File: src/rtl/mac_seq_pkg.sv
// Shared definitions for the mac_seq_ctrl job sequencer.
//   state_t     : sequencer FSM states
//   DEF_*       : default widths and latencies
//   drain_cyc() : number of drain cycles needed for a given MAC latency
package mac_seq_pkg;

   localparam int unsigned DEF_DATA_W  = 8;
   localparam int unsigned DEF_ACC_W   = 22;
   localparam int unsigned DEF_LEN_W   = 8;
   localparam int unsigned DEF_MAC_LAT = 2;
   localparam int unsigned DEF_TMO_CYC = 64;

   typedef enum logic [2:0] {
      IDLE   = 3'd0,
      CLEAR  = 3'd1,
      STREAM = 3'd2,
      DRAIN  = 3'd3,
      HOLD   = 3'd4
   } state_t;

   // One cycle for the operand register, then the MAC pipeline itself.
   function automatic int unsigned drain_cyc(input int unsigned mac_lat);
      return mac_lat + 1;
   endfunction

endpackage

File: src/rtl/mac_seq_ctrl_if.sv
// Bus bundle between the job/operand source, mac_seq_ctrl and top_mac.
//   job    : start, len, busy
//   stream : in_valid, in_ready, in_a, in_b
//   mac    : mac_clr, mac_a, mac_b, mac_y
//   result : out_valid, out_ready, res, err
// slave modport is the controller view; master is the environment view.
interface mac_seq_ctrl_if
   import mac_seq_pkg::*;
#(
   parameter int unsigned DATA_W = DEF_DATA_W,
   parameter int unsigned ACC_W  = DEF_ACC_W,
   parameter int unsigned LEN_W  = DEF_LEN_W
);
   logic              start;
   logic [LEN_W-1:0]  len;
   logic              busy;
   logic              in_valid;
   logic              in_ready;
   logic [DATA_W-1:0] in_a;
   logic [DATA_W-1:0] in_b;
   logic              mac_clr;
   logic [DATA_W-1:0] mac_a;
   logic [DATA_W-1:0] mac_b;
   logic [ACC_W-1:0]  mac_y;
   logic              out_valid;
   logic              out_ready;
   logic [ACC_W-1:0]  res;
   logic              err;

   modport slave (
      input  start, len, in_valid, in_a, in_b, mac_y, out_ready,
      output busy, in_ready, mac_clr, mac_a, mac_b, out_valid, res, err
   );

   modport master (
      output start, len, in_valid, in_a, in_b, mac_y, out_ready,
      input  busy, in_ready, mac_clr, mac_a, mac_b, out_valid, res, err
   );
endinterface

File: src/rtl/mac_seq_cnt.sv
// Loadable down-counter with zero flag.
//   clk, rst   : clock, synchronous active-high reset
//   i_load     : load i_load_val (has priority over i_dec)
//   i_load_val : value to load
//   i_dec      : decrement by one, saturating at zero
//   o_zero_c   : count is zero (combinational from the count register)
module mac_seq_cnt #(
   parameter int unsigned W = 8
) (
   input  logic         clk,
   input  logic         rst,
   input  logic         i_load,
   input  logic [W-1:0] i_load_val,
   input  logic         i_dec,
   output logic         o_zero_c
);

   logic [W-1:0] r_cnt;

   always_ff @(posedge clk) begin
      if (rst) begin
         r_cnt <= '0;
      end else if (i_load) begin
         r_cnt <= i_load_val;
      end else if (i_dec && (r_cnt != '0)) begin
         r_cnt <= r_cnt - W'(1);
      end
   end

   assign o_zero_c = (r_cnt == '0);

endmodule

File: src/rtl/mac_seq_ctrl.sv
// Job sequencer for the top_mac multiply-accumulate datapath.
// Accepts a job length, clears the MAC, streams len operand pairs into it,
// waits for the MAC pipeline to drain and presents the dot product on a
// valid/ready result port.
//   clk, rst : clock, synchronous active-high reset
//   bus      : mac_seq_ctrl_if.slave (job, stream, mac and result signals)
// Optional feature macro: MAC_SEQ_TIMEOUT_EN (stall timeout abort with err).
module mac_seq_ctrl
   import mac_seq_pkg::*;
#(
   parameter int unsigned DATA_W  = DEF_DATA_W,
   parameter int unsigned ACC_W   = DEF_ACC_W,
   parameter int unsigned LEN_W   = DEF_LEN_W,
`ifdef MAC_SEQ_TIMEOUT_EN
   parameter int unsigned TMO_CYC = DEF_TMO_CYC,
`endif
   parameter int unsigned MAC_LAT = DEF_MAC_LAT
) (
   input logic           clk,
   input logic           rst,
   mac_seq_ctrl_if.slave bus
);

   localparam int unsigned DRAIN_CYC = drain_cyc(MAC_LAT);
   localparam int unsigned DRN_W     = $clog2(DRAIN_CYC + 1);

   state_t            r_state;
   logic [LEN_W-1:0]  r_len;
   logic              r_busy;
   logic              r_in_ready;
   logic              r_mac_clr;
   logic [DATA_W-1:0] r_mac_a;
   logic [DATA_W-1:0] r_mac_b;
   logic              r_out_valid;
   logic [ACC_W-1:0]  r_res;

   logic              w_beat;
   logic              w_beat_zero;
   logic              w_drain_zero;
   logic [LEN_W-1:0]  w_beat_init;

   assign w_beat      = bus.in_valid & r_in_ready;
   assign w_beat_init = r_len - LEN_W'(1);

   // Beat counter: loaded with len-1 in CLEAR, zero marks the last beat.
   mac_seq_cnt #(.W(LEN_W)) u_beat_cnt (
      .clk        (clk),
      .rst        (rst),
      .i_load     (r_state == CLEAR),
      .i_load_val (w_beat_init),
      .i_dec      (w_beat),
      .o_zero_c   (w_beat_zero)
   );

   // Drain counter: preloaded outside DRAIN, zero marks the capture cycle.
   mac_seq_cnt #(.W(DRN_W)) u_drain_cnt (
      .clk        (clk),
      .rst        (rst),
      .i_load     (r_state != DRAIN),
      .i_load_val (DRN_W'(DRAIN_CYC - 1)),
      .i_dec      (r_state == DRAIN),
      .o_zero_c   (w_drain_zero)
   );

`ifdef MAC_SEQ_TIMEOUT_EN
   localparam int unsigned TMO_W = $clog2(TMO_CYC + 1);

   logic r_err;
   logic w_stall_zero;

   // Stall timer: reloaded on every beat and outside STREAM.
   mac_seq_cnt #(.W(TMO_W)) u_stall_cnt (
      .clk        (clk),
      .rst        (rst),
      .i_load     ((r_state != STREAM) || w_beat),
      .i_load_val (TMO_W'(TMO_CYC - 1)),
      .i_dec      ((r_state == STREAM) && !w_beat),
      .o_zero_c   (w_stall_zero)
   );
`endif

   // Sequencer FSM with its registered outputs.
   always_ff @(posedge clk) begin
      if (rst) begin
         r_state     <= IDLE;
         r_len       <= '0;
         r_busy      <= 1'b0;
         r_in_ready  <= 1'b0;
         r_mac_clr   <= 1'b0;
         r_mac_a     <= '0;
         r_mac_b     <= '0;
         r_out_valid <= 1'b0;
         r_res       <= '0;
`ifdef MAC_SEQ_TIMEOUT_EN
         r_err       <= 1'b0;
`endif
      end else begin
         // Idle MAC inputs contribute 0*0 and the clear is a single pulse.
         r_mac_clr <= 1'b0;
         r_mac_a   <= '0;
         r_mac_b   <= '0;
         case (r_state)
            IDLE: begin
               if (bus.start) begin
                  r_len     <= bus.len;
                  r_busy    <= 1'b1;
                  r_mac_clr <= 1'b1;
                  r_state   <= CLEAR;
               end
            end
            CLEAR: begin
               if (r_len == '0) begin
                  r_state <= DRAIN;
               end else begin
                  r_in_ready <= 1'b1;
                  r_state    <= STREAM;
               end
            end
            STREAM: begin
               if (w_beat) begin
                  r_mac_a <= bus.in_a;
                  r_mac_b <= bus.in_b;
                  if (w_beat_zero) begin
                     r_in_ready <= 1'b0;
                     r_state    <= DRAIN;
                  end
               end
`ifdef MAC_SEQ_TIMEOUT_EN
               else if (w_stall_zero) begin
                  r_in_ready  <= 1'b0;
                  r_mac_clr   <= 1'b1;
                  r_err       <= 1'b1;
                  r_res       <= '0;
                  r_out_valid <= 1'b1;
                  r_state     <= HOLD;
               end
`endif
            end
            DRAIN: begin
               if (w_drain_zero) begin
                  r_res       <= bus.mac_y;
                  r_out_valid <= 1'b1;
                  r_state     <= HOLD;
               end
            end
            HOLD: begin
               if (bus.out_ready) begin
                  r_out_valid <= 1'b0;
                  r_busy      <= 1'b0;
`ifdef MAC_SEQ_TIMEOUT_EN
                  r_err       <= 1'b0;
`endif
                  r_state     <= IDLE;
               end
            end
            default: r_state <= IDLE;
         endcase
      end
   end

   assign bus.busy      = r_busy;
   assign bus.in_ready  = r_in_ready;
   assign bus.mac_clr   = r_mac_clr;
   assign bus.mac_a     = r_mac_a;
   assign bus.mac_b     = r_mac_b;
   assign bus.out_valid = r_out_valid;
   assign bus.res       = r_res;
`ifdef MAC_SEQ_TIMEOUT_EN
   assign bus.err       = r_err;
`else
   assign bus.err       = 1'b0;
`endif

endmodule

File: src/flat_wrapper.sv
// flat-port wrapper written by rule: the top's interface ports become plain ports
module mac_seq_ctrl_flat import mac_seq_pkg::*;
#(
   parameter int unsigned DATA_W  = DEF_DATA_W,
   parameter int unsigned ACC_W   = DEF_ACC_W,
   parameter int unsigned LEN_W   = DEF_LEN_W,

   parameter int unsigned MAC_LAT = DEF_MAC_LAT
)
  (clk, rst, bus_start, bus_len, bus_in_valid, bus_in_a, bus_in_b, bus_mac_y, bus_out_ready, bus_busy, bus_in_ready, bus_mac_clr, bus_mac_a, bus_mac_b, bus_out_valid, bus_res, bus_err);
  mac_seq_ctrl_if #(.DATA_W(DATA_W), .ACC_W(ACC_W), .LEN_W(LEN_W)) bus_i ();
  input logic clk;
  input logic rst;
  input wire logic [$bits(bus_i.start)-1:0] bus_start;
  input wire logic [$bits(bus_i.len)-1:0] bus_len;
  input wire logic [$bits(bus_i.in_valid)-1:0] bus_in_valid;
  input wire logic [$bits(bus_i.in_a)-1:0] bus_in_a;
  input wire logic [$bits(bus_i.in_b)-1:0] bus_in_b;
  input wire logic [$bits(bus_i.mac_y)-1:0] bus_mac_y;
  input wire logic [$bits(bus_i.out_ready)-1:0] bus_out_ready;
  output wire logic [$bits(bus_i.busy)-1:0] bus_busy;
  output wire logic [$bits(bus_i.in_ready)-1:0] bus_in_ready;
  output wire logic [$bits(bus_i.mac_clr)-1:0] bus_mac_clr;
  output wire logic [$bits(bus_i.mac_a)-1:0] bus_mac_a;
  output wire logic [$bits(bus_i.mac_b)-1:0] bus_mac_b;
  output wire logic [$bits(bus_i.out_valid)-1:0] bus_out_valid;
  output wire logic [$bits(bus_i.res)-1:0] bus_res;
  output wire logic [$bits(bus_i.err)-1:0] bus_err;
  assign bus_i.start = bus_start;
  assign bus_i.len = bus_len;
  assign bus_i.in_valid = bus_in_valid;
  assign bus_i.in_a = bus_in_a;
  assign bus_i.in_b = bus_in_b;
  assign bus_i.mac_y = bus_mac_y;
  assign bus_i.out_ready = bus_out_ready;
  assign bus_busy = bus_i.busy;
  assign bus_in_ready = bus_i.in_ready;
  assign bus_mac_clr = bus_i.mac_clr;
  assign bus_mac_a = bus_i.mac_a;
  assign bus_mac_b = bus_i.mac_b;
  assign bus_out_valid = bus_i.out_valid;
  assign bus_res = bus_i.res;
  assign bus_err = bus_i.err;
  mac_seq_ctrl #(.DATA_W(DATA_W), .ACC_W(ACC_W), .LEN_W(LEN_W), .MAC_LAT(MAC_LAT)) u_core (.clk(clk), .rst(rst), .bus(bus_i));
endmodule
File: config.mk
export PLATFORM = ihp-sg13g2
export DESIGN_NAME = mac_seq_ctrl_flat
export DESIGN_NICKNAME = d
export VERILOG_FILES = /design/src/rtl/mac_seq_pkg.sv /design/src/rtl/mac_seq_ctrl_if.sv /design/src/rtl/mac_seq_cnt.sv /design/src/rtl/mac_seq_ctrl.sv /design/src/flat_wrapper.sv
export SDC_FILE = /design/constraint.sdc
export NUM_CORES = 1
export LEC_CHECK = 0
export ABC_AREA = 1
export BUFFER_PORTS_ARGS = -buffer_cell sg13g2_buf_2
export CAP_MARGIN = 25
export CORE_UTILIZATION = 45
export DETAILED_ROUTE_END_ITERATION = 12
export HOLD_SLACK_MARGIN = 0.03
export PLACE_DENSITY = 0.73
export SLEW_MARGIN = 0
export SYNTH_ARGS = -nofsm -noshare
export SYNTH_HDL_FRONTEND = slang
export SYNTH_HIERARCHICAL = 1
export SYNTH_SLANG_ARGS = --single-unit
File: constraint.sdc
create_clock -name clk -period 1.5 [get_ports clk]
set_input_delay 0.3 -clock clk [delete_from_list [all_inputs] [get_ports clk]]
set_output_delay 0.3 -clock clk [all_outputs]
set_load 0.05 [all_outputs]
==> results of run 1 <==
==> worst max-delay path, delay by kind of cell, from the launching register on <==
kind / cells / cell delay, ns
AOI/OAI and AO/OA: 2 / 0.18
DFF: 1 / 0.19
and+or+nand+nor: 7 / 0.77
buffers and inverters: 2 / 0.08
==> synthesized netlist by cell type, types with 2 or more instances <==
master | n | area [um2]
dfrbpq_1 | 63 | 3090
inv_1 | 55 | 299
o21ai_1 | 45 | 408
a21oi_1 | 41 | 372
nand2_1 | 21 | 152
nor2b_1 | 19 | 172
nor2_1 | 16 | 116
nand3_1 | 14 | 127
buf_1 | 10 | 72.6
nor3_1 | 7 | 63.5
xnor2_1 | 5 | 72.6
buf_2 | 3 | 27.2
inv_2 | 3 | 21.8
nand2b_1 | 3 | 27.2
tiehi | 3 | 21.8
a221oi_1 | 2 | 29.0
nand2_2 | 2 | 21.8
nor2_2 | 2 | 21.8
nor3_2 | 2 | 32.7
==> sequential cells by signal, indices dropped and copies added (netlist names) <==
name / flops
u_core/bus.res: 22
u_core/bus.mac_a: 8
u_core/bus.in_ready: 1
u_core/u_beat_cnt/r_cnt: 8
u_core/bus.mac_clr: 1
u_core/bus.out_valid: 1
u_core/bus.mac_b: 8
u_core/bus.busy: 1
u_core/r_state: 3
u_core/r_len: 8
u_core/u_drain_cnt/r_cnt: 2
==> worst max path at each step <==
stage	startpoint	to	slack, ns	cells after the start
after floorplan	u_core/u_beat_cnt/r_cnt[0]$_SDFFE_PP0P_	u_core/r_state[0]$_SDFFE_PP0P_	0.16	11
after global placement	u_core/u_beat_cnt/r_cnt[0]$_SDFFE_PP0P_	u_core/r_state[0]$_SDFFE_PP0P_	0.18	11
after detailed placement	u_core/u_beat_cnt/r_cnt[0]$_SDFFE_PP0P_	u_core/r_state[0]$_SDFFE_PP0P_	0.1	11
after CTS	u_core/u_beat_cnt/r_cnt[0]$_SDFFE_PP0P_	u_core/r_state[0]$_SDFFE_PP0P_	0.09	11
after global routing	u_core/u_beat_cnt/r_cnt[1]$_SDFFE_PP0P_	u_core/bus.in_ready$_SDFFE_PP0P_	-0.01	12
final	u_core/u_beat_cnt/r_cnt[1]$_SDFFE_PP0P_	u_core/r_state[0]$_SDFFE_PP0P_	0.16	11
==> cell families (layout without fill, tap and decap cells) <==
logic type | after synthesis | after routing | synth area share
xor gates and xnor gates | 5 | 5 | 0.0139
other | 4 | 66 | 0.00555
buffers and inverters | 72 | 199 | 0.0833
DFF | 63 | 63 | 0.590
AOI/OAI and AO/OA | 88 | 88 | 0.155
and+or+nand+nor | 91 | 91 | 0.152
==> cell type report <==
class	instances	area share
sequential	63	0.439
clock inverter	1	0.000773
timing repair buffer	123	0.151
multi-input combinational	184	0.240
clock buffer	17	0.0557
inverter	58	0.0456
tie	66	0.0681
==> per-layer routing <==
metal	global-route usage	up-vias
Metal5	0	-
Metal4	0	0
Metal3	0.101	39
Metal2	0.179	1041
Metal1	-	1403
==> stage by stage <==
step / util / TNS (ns) / hold WS (ns)
floorplan: - / 0 / 0.276
global placement: 0.578 / 0 / 0.275
detailed placement: 0.578 / 0 / 0.280
CTS: 0.613 / 0 / 0.113
global route: 0.618 / -0.0140 / 0.100
finish: 0.618 / 0 / 0.125
==> power groups by stage <==
stage | clock (uW) | sequential [uW] | combinational, uW
5_1_grt | 1350 | 2860 | 1620
3_3_place_gp | 0 | 2840 | 1340
6_report | 1240 | 2840 | 1450
2_1_floorplan | 0 | 3000 | 853
4_1_cts | 1280 | 2830 | 1380
3_5_place_dp | 0 | 2860 | 1380
==> what timing repair did <==
action	in CTS	in global routing
setup buffers	0	6
endpoints found under the setup margin	0	3
resized for setup	0	4
==> impl_metrics.tcl, run 1 <==
set metrics [dict create \
    status "complete, but fails checks" \
    violations "max-fanout violations" \
    finalCritPeriodShare 0.895 \
    overflow 0 \
    drt-pass1-iter-count 4 \
    tightest_slew_ns 0.327 \
    p_sw_uw 1470 \
    wl_metal3_mm 3.87 \
    synthToLayoutAreaGrowth_pct 34.6 \
    vias_per_cell 4.85 \
    n_tap_cell 0 \
    synth_cell_type_count 26 \
    peakVddDrop_uv 7520 \
    layout_commonest_cell "buf_2" \
    gp_congestion 0.534 \
    io_pins 94 \
    min_path_cells 2 \
    cp_max_fo 3 \
    cts_tree "built" \
    comb_power_share 0.262 \
    ant_nets 0 \
    avgSynthCellArea_um2 16.2 \
    cts_root_buf "buf_4" \
    hold_violations 0 \
    arrival_ns 1.55 \
    post-place-ws_ns 0.0989 \
    rrSetupSlack_ns 0.16 \
    drv_fanout 1 \
    r2r-end "u_core/r_state[0]$_SDFFE_PP0P_" \
    layout-drive-gt1-share 0.240 \
    slew_violations 0 \
    place_hpwl_mm 8.00 \
    ys_seq_area_frac 0.590 \
    leakage_uw 0.308 \
    min_to "u_core/bus.mac_a[0]$_SDFF_PP0_" \
    portBuffers 92 \
    power_frac_seq 0.513 \
    cts.sinks 63 \
    power_density_nw_per_um2 786 \
    slowest_delay_ns 0.19 \
    endpoint_kind "flip-flop" \
    slowest_stage "dfrbpq_2" \
    clkSlewWorstSetupHoldPaths_ns 0.03 \
    cp-start-kind "flip-flop" \
    worst-setup-path-type "reg2reg" \
    rows 28 \
    crit_chain "nor2_2 > nand3_1 > nor3_2 > nand3_1 > inv_1 > inv_1 > o21ai_1 > nand2_1 > nor3_2 > nor2b_1 > a21oi_1" \
    stdcell_count 512 \
    wl_per_cell_um 19.2 \
    clkPwrFrac 0.225 \
    finClkSkew_ns 0.00571 \
    finalNetCount 564 \
    metal4_length_um 215 \
    r2r_start "u_core/u_beat_cnt/r_cnt[1]$_SDFFE_PP0P_" \
    layout_min_cycle_time_ns 1.34 \
    grt_pass1_vias 2543 \
    num_vias 2483 \
    initial_core_util 0.460 \
    reg2regPathDepth 11 \
    dpl_cell_area_um2 6580 \
    fp.coreArea_um2 11400 \
    hold_path_class "in2reg" \
    power_uw 5530 \
    cts-htree-levels 4 \
    dieWidth_um 143 \
    drt_iter0_drc 125 \
    grt_usage 0.0679 \
    timing.fmax_mhz 745 \
    regArea_um2 3090 \
    synth_flop_cell "dfrbpq_1" \
    switching_share 0.266 \
    clock_latency_ns 0.33 \
    die_area_um2 20400 \
    min_from "bus_in_a[0]" \
    maxCapViolations 0 \
    layout_common_cells "buf_2, tiehi, dfrbpq_1, inv_1, o21ai_1" \
    topRoutingLayerUsed "Metal4" \
    n_fill_cell 614 \
    hold_buffers 0 \
    grt_pass1_wl_mm 15.2 \
    cts_buffers 17 \
    syn_inst 323 \
    cts_buffer_depth 2 \
    grt_max_degree 17 \
    place_inst 488 \
    ys_ff_latch 63 \
    dieHeight_um 143 \
    yosys_warnings 6 \
    metal2_length_mm 5.76 \
    worst_slack_ns 0.157 \
    intPower_uw 4060 \
    netlist_area_um2 5230 \
    antenna_found_initial 0 \
    route.detailed.drc 0 \
    relSlewSlack 0.870 \
    setup_viol 0 \
    final_area_um2 7040 \
    worstPathRequired_ns 1.71 \
    multi_input_area_um2 1690 \
    antennaDiodeCount 0 \
    finalWirelength_mm 9.85 \
]
No activity file was read; power rests on OpenSTA's default activity.
==> run 2, diff against run 1 <==
ABC_AREA = 0   (was 1)
GPL_ROUTABILITY_DRIVEN = 0   (was not set)
==> impl_metrics.tcl, run 2 <==
set metrics [dict create \
    status "complete, but fails checks" \
    violations "max-fanout violations" \
    drv_fanout 1 \
    arrival_ns 1.43 \
    synthToLayoutAreaGrowth_pct 30.3 \
    finalCritPeriodShare 0.842 \
    portBuffers 92 \
    post-place-ws_ns 0.270 \
    metal4_length_um 110 \
    yosys-top-cells-count "dfrbpq_1, nand2_1, a21oi_1" \
    setup_viol 0 \
    finalWirelength_mm 10.3 \
    finalNetCount 527 \
    grt_max_degree 17 \
    cts_setup_buffers 0 \
    finClkSkew_ns 0.00283 \
    endpoint_kind "flip-flop" \
    leakage_uw 0.312 \
    hold_violations 0 \
    rows 28 \
    overflow 0 \
    place_hpwl_mm 8.19 \
    power_density_nw_per_um2 747 \
    drt-pass1-iter-count 4 \
    timing.fmax_mhz 792 \
    ys_ff_latch 63 \
    min_path_cells 2 \
    vias_per_cell 5.14 \
    io_pins 94 \
    synth_cell_type_count 34 \
    final_area_um2 6990 \
    die_area_um2 20800 \
    avgSynthCellArea_um2 18.0 \
    synth_area_leader_cell "dfrbpq_1" \
    relSlewSlack 0.892 \
    slowest_stage "dfrbpq_1" \
    n_tap_cell 0 \
    holdWs_ns 0.116 \
    tightest_slew_ns 0.271 \
    worst_slack_ns 0.237 \
    slowest_delay_ns 0.25 \
    ys_seq_area_frac 0.575 \
    layout_common_cells "buf_2, tiehi, dfrbpq_1, nand2_1, a21oi_1" \
    clock_latency_ns 0.33 \
    metal2_length_mm 5.67 \
    syn_inst 298 \
    synth_flop_cell "dfrbpq_1" \
    reg2regPathDepth 6 \
    rsz0062_at_grt "false" \
    place_inst 457 \
    layout_commonest_cell "buf_2" \
    cts.sinks 63 \
    p_sw_uw 1300 \
    grt_pass1_wl_mm 16.7 \
    maxCapViolations 0 \
    slew_violations 0 \
    switching_share 0.249 \
    cp_common_cell "buf_1" \
    yosysTopAreaCellShare 0.575 \
    dieHeight_um 144 \
    peakVddDrop_uv 9950 \
    antenna_found_initial 0 \
    layout-drive-gt1-share 0.242 \
    cts-htree-levels 4 \
    ant_nets 0 \
    cts_buffers 17 \
    drt_iter0_drc 161 \
    crit_chain "inv_1 > nor3_1 > buf_1 > buf_1 > a21oi_1 > a221oi_1" \
    hold_buffers 0 \
    clkSlewWorstSetupHoldPaths_ns 0.03 \
    hold_path_class "in2reg" \
    wl_per_cell_um 21.6 \
    clkPwrFrac 0.243 \
    finalSetupTns_ns 0 \
    dieWidth_um 144 \
    yosys_warnings 6 \
    power_frac_seq 0.530 \
    initial_core_util 0.467 \
    post-synth-top-count-cell "dfrbpq_1" \
    route.detailed.drc 0 \
    cp_max_fo 8 \
    antennaDiodeCount 0 \
    intPower_uw 3920 \
    grt_pass1_vias 2639 \
    layout_min_cycle_time_ns 1.26 \
    worst-setup-path-type "reg2reg" \
    dpl_cell_area_um2 6590 \
    cp-start-kind "flip-flop" \
    netlist_area_um2 5370 \
    worstPathRequired_ns 1.67 \
    num_vias 2441 \
    cts_buffer_depth 2 \
    cts_resized 0 \
    grt_usage 0.0702 \
    largest_reg_flops 22 \
    fp.coreArea_um2 11500 \
    cts_tree "built" \
    comb_power_share 0.228 \
    cts_root_buf "buf_4" \
    stdcell_count 475 \
    wl_metal3_mm 4.48 \
    synthTopCellsByArea "dfrbpq_1, nand2_1, a21oi_1" \
]
-- run 2: critical path, delay by kind of cell, from the launching register on --
family                 cells  cell delay [ns]
AOI/OAI and AO/OA          2             0.24
buffers and inverters      3             0.46
DFF                        1             0.25
and+or+nand+nor            1             0.16
-- run 2: power groups by stage --
| stage | combinational (uW) | sequential (uW) | clock [uW] |
|---|---|---|---|
| after detailed placement | 1180 | 2790 | 0 |
| final | 1190 | 2770 | 1270 |
| after global routing | 1320 | 2790 | 1360 |
| after global placement | 1160 | 2780 | 0 |
| after CTS | 1190 | 2770 | 1290 |
| after floorplan | 786 | 2880 | 0 |
-- run 2: cell families (layout without fill, tap and decap cells) --
group / after synthesis / in the layout / synth area share
flops: 63 / 63 / 0.575
mux: 10 / 10 / 0.0342
simple gates: 131 / 131 / 0.214
other cells: 4 / 66 / 0.00541
compound gates: 55 / 55 / 0.104
xor+xnor: 5 / 5 / 0.0135
buf+inv: 30 / 145 / 0.0528
-- run 2: per-layer routing --
| layer | vias to the layer above | track usage | part of all wire |
|---|---|---|---|
| Metal4 | 0 | 0.000876 | 0.011 |
| Metal5 | - | 0 | 0 |
| Metal3 | 28 | 0.106 | 0.44 |
| Metal1 | 1339 | - | - |
| Metal2 | 1074 | 0.183 | 0.55 |
-- run 2: cell type report --
cell class	count	area, um2
inverters	15	81.6
multi-input cells	201	1970
fillers	636	4490
clock buffers	17	392
repair buffers	112	980
tie cells	66	479
clock inverters	1	5.44
flip-flops and latches	63	3090
-- run 2: worst paths after layout --
check	start	end	slack [ns]
setup / recovery	u_core/r_state[0]$_SDFFE_PP0P_	u_core/u_beat_cnt/r_cnt[0]$_SDFFE_PP0P_	0.24
hold / removal	bus_in_b[5]	u_core/bus.mac_b[5]$_SDFF_PP0_	0.12
hold reg to reg	u_core/bus.res[18]$_SDFFE_PP0P_	u_core/bus.res[18]$_SDFFE_PP0P_	0.30
setup reg to reg	u_core/r_state[0]$_SDFFE_PP0P_	u_core/u_beat_cnt/r_cnt[0]$_SDFFE_PP0P_	0.24
-- run 2: per-stage QoR --
stage                     power (uW)   util
after CTS                       5250  0.609
final                           5230  0.609
after floorplan                 3670      -
after detailed placement        3970  0.574
after global placement          3940  0.574
after global routing            5470  0.609
